===== src/rtl/mean_sq_q248.sv =====
// mean_sq_q248
//   Streaming mean-square stage of the Q24.8 RMS path. Squares signed Q24.8
//   samples, accumulates 2**LOG2N squares and presents their truncated
//   unsigned Q24.8 mean, which is the radicand for the square-root stage.
// Parameters
//   LOG2N      log2 of samples per frame (1..8)
// Ports
//   clk        clock, all state on rising edge
//   rst_n      asynchronous active-low reset
//   clear      synchronous frame abort (drops partial sum and pending result)
//   in_valid   sample valid
//   in_ready   stage can accept a sample (registered state decode)
//   in_data    signed Q24.8 sample
//   out_valid  mean-square result valid
//   out_ready  downstream accepts result
//   out_data   unsigned Q24.8 mean of squares
module mean_sq_q248 #(
   parameter int unsigned LOG2N = 2
) (
   input  logic        clk,
   input  logic        rst_n,
   input  logic        clear,
   input  logic        in_valid,
   output logic        in_ready,
   input  logic [31:0] in_data,
   output logic        out_valid,
   input  logic        out_ready,
   output logic [31:0] out_data
);

   typedef enum logic {ACCUM, HOLD} state_t;

   localparam logic [LOG2N-1:0] CNT_ONE = 1;

   state_t             state;
   state_t             state_nx;
   logic [31:0]        mag;
   logic [63:0]        sq64;
   logic [31:0]        sq;
   logic [LOG2N+31:0]  acc;
   logic [LOG2N+31:0]  sum;
   logic [LOG2N-1:0]   count;
   logic               accept;
   logic               last;
   logic               unused_lsb;

   // Two's-complement negate maps 0x8000_0000 onto itself, which read as
   // unsigned is exactly 2**31, so no special case is needed.
   assign mag  = in_data[31] ? (~in_data + 32'd1) : in_data;
   assign sq64 = {32'd0, mag} * {32'd0, mag};
   // Q48.16 product: drop 8 fraction bits; anything above bit 39 saturates.
   assign sq   = (|sq64[63:40]) ? '1 : sq64[39:8];
   assign unused_lsb = ^sq64[7:0];

   assign sum    = acc + {{LOG2N{1'b0}}, sq};
   assign last   = (count == '1);
   assign accept = in_valid && in_ready;

   assign in_ready  = (state == ACCUM);
   assign out_valid = (state == HOLD);

   always_ff @(posedge clk or negedge rst_n) begin
      if (!rst_n) begin
         state <= ACCUM;
      end else begin
         state <= state_nx;
      end
   end

   always_comb begin
      state_nx = state;
      if (clear) begin
         state_nx = ACCUM;
      end else begin
         case (state)
            ACCUM:   if (accept && last) state_nx = HOLD;
            HOLD:    if (out_ready)      state_nx = ACCUM;
            default: state_nx = ACCUM;
         endcase
      end
   end

   always_ff @(posedge clk or negedge rst_n) begin
      if (!rst_n) begin
         acc      <= '0;
         count    <= '0;
         out_data <= '0;
      end else if (clear) begin
         acc   <= '0;
         count <= '0;
      end else if (accept) begin
         if (last) begin
            out_data <= sum[LOG2N+31:LOG2N];
            acc      <= '0;
            count    <= '0;
         end else begin
            acc   <= sum;
            count <= count + CNT_ONE;
         end
      end
   end

endmodule


===== config.mk =====
export PLATFORM = ihp-sg13g2
export DESIGN_NAME = mean_sq_q248
export DESIGN_NICKNAME = d
export VERILOG_FILES = /design/src/rtl/mean_sq_q248.sv
export SDC_FILE = /design/constraint.sdc
export NUM_CORES = 2
export LEC_CHECK = 0
export BUFFER_PORTS_ARGS = -buffer_cell sg13g2_buf_2
export CORE_MARGIN = 24
export CORE_UTILIZATION = 60
export CTS_BUF_LIST = sg13g2_buf_8
export CTS_CLUSTER_SIZE = 6
export DETAILED_ROUTE_END_ITERATION = 16
export PLACE_DENSITY = 0.83
export SETUP_SLACK_MARGIN = 0.1
export SYNTH_ARGS = -nofsm -noshare
export SYNTH_HDL_FRONTEND = slang
export SYNTH_SLANG_ARGS = --single-unit

===== constraint.sdc =====
create_clock -name clk -period 14.8 [get_ports clk]
set_input_delay 2.96 -clock clk [delete_from_list [all_inputs] [get_ports clk]]
set_output_delay 2.96 -clock clk [all_outputs]
set_load 0.02 [all_outputs]

==> results_dict.tcl <==
set metrics [dict create \
    synth_cell_types 41 \
    hold_buffers 0 \
    setup.worst_path.end_class "flop" \
    dieArea_sq_mm 0.255 \
    setup_viol 0 \
    tns_ps 0 \
    portBuffers 70 \
    finClkSkew_ps 9.71 \
    gp_congestion 0.796 \
    clk_path_buf_depth 2 \
    maxSlewViolCount 0 \
    failed_checks "max-fanout violations" \
    hold_end "out_data[1]" \
    period_share 0.973 \
    max_freq_ghz 0.0694 \
    drv_fanout 1 \
    criticalPathCategory "in -> reg" \
    r2r-end "out_data[30]" \
    regToRegSetupSlack_ps 8820 \
    die_w_um 505 \
    rr_startpoint "acc[0]" \
    cts_root_buf "buf_8" \
    die_y_um 505 \
    synth_compound_area_frac 0.262 \
    cts_buffers 17 \
    rsz0062_at_grt "false" \
    crit_fanout 8 \
    fin_hold_ws_ps 282 \
    start_util 0.605 \
    layout_common_cells "o21ai_1, xnor2_1, nand2_1, nor2_1, a21oi_1" \
    synthMuxAreaShare 0.0277 \
    maxCapViolCount 0 \
    ys_seq_area_frac 0.0270 \
    initialDrtViolationCount 12600 \
    insertion_delay_ps 230 \
    ios 71 \
    grt_pass1_vias 77600 \
    min-delay-start "out_data[1]" \
    synth_cells 12000 \
    netlist_area_sq_mm 0.125 \
    period_minus_slack_ps 14400 \
    drive_gt1_frac 0.0240 \
    startpoint_type "primary input" \
    via_per_inst 8.13 \
    finalHoldViolCount 0 \
    cts_tree "done" \
    taps 0 \
    final_common_cell "o21ai_1" \
    reg2reg_depth 43 \
    status "finished, violations left" \
    yosys.area_share.xor_xnor 0.172 \
    gr-total-overflow 0 \
    max_stage_delay_ps 440 \
    wl_metal3_um 155000 \
    drc 0 \
    grt_pass1_wl_um 556000 \
    cp-startpoint "in_data[7]" \
    firstDrtPassIters 8 \
    clkSlewWorstSetupHoldPaths_ps 30 \
    slowest_stage "nor4_2" \
    hold_depth 2 \
    htreeDepth 4 \
    wl_per_cell_um 35.1 \
    ant_nets 0 \
    rows 120 \
    avgSynthCellArea_sq_um 10.4 \
    required_ps 14890 \
    highest_layer "Metal5" \
    syn_nets 12000 \
    grt_use_total 0.181 \
    area_growth_pct -9.46 \
    tightest_slew_ps 1020 \
    hpwl_um 324000 \
    antenna_found_initial 1 \
    ys.flop_type "dfrbpq_1" \
    core-area_sq_mm 0.207 \
    synth_warnings 1 \
    dr_wl_metal4_um 79400 \
    synth-seq-cells 69 \
    synth_comb_area_leader "simple AND/OR/NAND/NOR gates" \
    cp.arrival_ps 14490 \
    max-slew-margin-rel 0.593 \
    yosys.area_share.simple 0.343 \
    cts_sinks 69 \
    metal2_length_um 130000 \
    crit_top_cell "o21ai_1" \
    hold_class "reg -> reg" \
    routed_wl_um 384000 \
    grt_max_degree 17 \
    nNetsFinal 11000 \
    vias 89000 \
]
==> cell families (layout without fill, tap and decap cells) <==
group,after synthesis,after routing
DFF,69,69
and+or+nand+nor,4797,4797
other,0,1
muxes,190,190
buffers and inverters,2275,1224
xor gates and xnor gates,1484,1484
AOI/OAI and AO/OA,3176,3176
==> Yosys cell counts (22+ instances only) <==
master    number  area (sq um)
o21ai_1     1172         10600
buf_1       1136          8240
xnor2_1     1136         16500
nand2_1     1076          7810
nor2_1      1035          7510
a21oi_1      955          8660
buf_2        490          4450
nand3_1      483          4380
a21o_1       411          5220
nor3_1       394          3570
xor2_1       348          5050
a221oi_1     342          4960
and2_1       289          2620
a22oi_1      274          2970
buf_4        271          3930
inv_1        242          1320
nand2b_1     240          2180
or2_1        217          1970
nand4_1      194          2110
mux2_1       189          3430
nor4_1       175          1910
or3_1        152          1930
nor2b_1      129          1170
buf_8        122          2880
and3_1       114          1450
and4_1        98          1420
nand3b_1      84          1070
dfrbpq_1      69          3380
or4_1         61           885
nor4_2        23           501
a21oi_2       22           319
==> sequential cells by signal (all words and copies together), names as in the netlist <==
| signal | cells |
|---|---|
| acc | 34 |
| count | 2 |
| out_valid | 1 |
| out_data | 32 |
==> area by class of cell <==
class	count	area (sq um)
multi-input cells	9647	101000
repair buffers	948	7340
flip-flops and latches	69	3380
diodes	1	5.44
clock buffers	17	401
inverters	248	1360
clock inverters	11	59.9
fillers	12300	93700
==> what timing repair did <==
item	CTS	global route
endpoints found under the setup margin	0	19
setup buffers	0	132
resized for setup	0	22
==> per-layer routing <==
layer	track usage	vias to the layer above
Metal3	0.280	9920
Metal2	0.367	38500
Metal4	0.0734	1971
Metal5	0.0180	-
Metal1	-	38500
==> worst max path at each step <==
| stage | to | slack [ps] |
|---|---|---|
| 6_report | out_data[31] | 400 |
| 2_1_floorplan | out_data[30] | 3490 |
| 3_5_place_dp | out_data[31] | 10 |
| 5_1_grt | out_data[31] | 10 |
| 3_3_place_gp | out_data[29] | 530 |
| 4_1_cts | out_data[31] | 160 |
==> per-stage QoR <==
step                cell area (sq um)  setup slack [ps]  cells  utilization
floorplan                      125000              3490  12000            -
global placement               112000               531  10800        0.539
detailed placement             112000              13.8  10800        0.539
CTS                            112000               162  10800        0.541
global route                   113000              10.2  10900        0.547
finish                         113000               397  10900        0.547
==> critical path, delay by kind of cell <==
| family | cells | cell delay (ps) |
|---|---|---|
| multiplexers | 2 | 390 |
| buffers and inverters | 7 | 1280 |
| AO/OA/AOI/OAI | 36 | 5660 |
| AND/OR/NAND/NOR | 14 | 3110 |
| XOR/XNOR | 5 | 1040 |
Power is left out: the tool's default activity adds up to more than one toggle a clock period on the data nets, which glitch-free logic cannot reach.
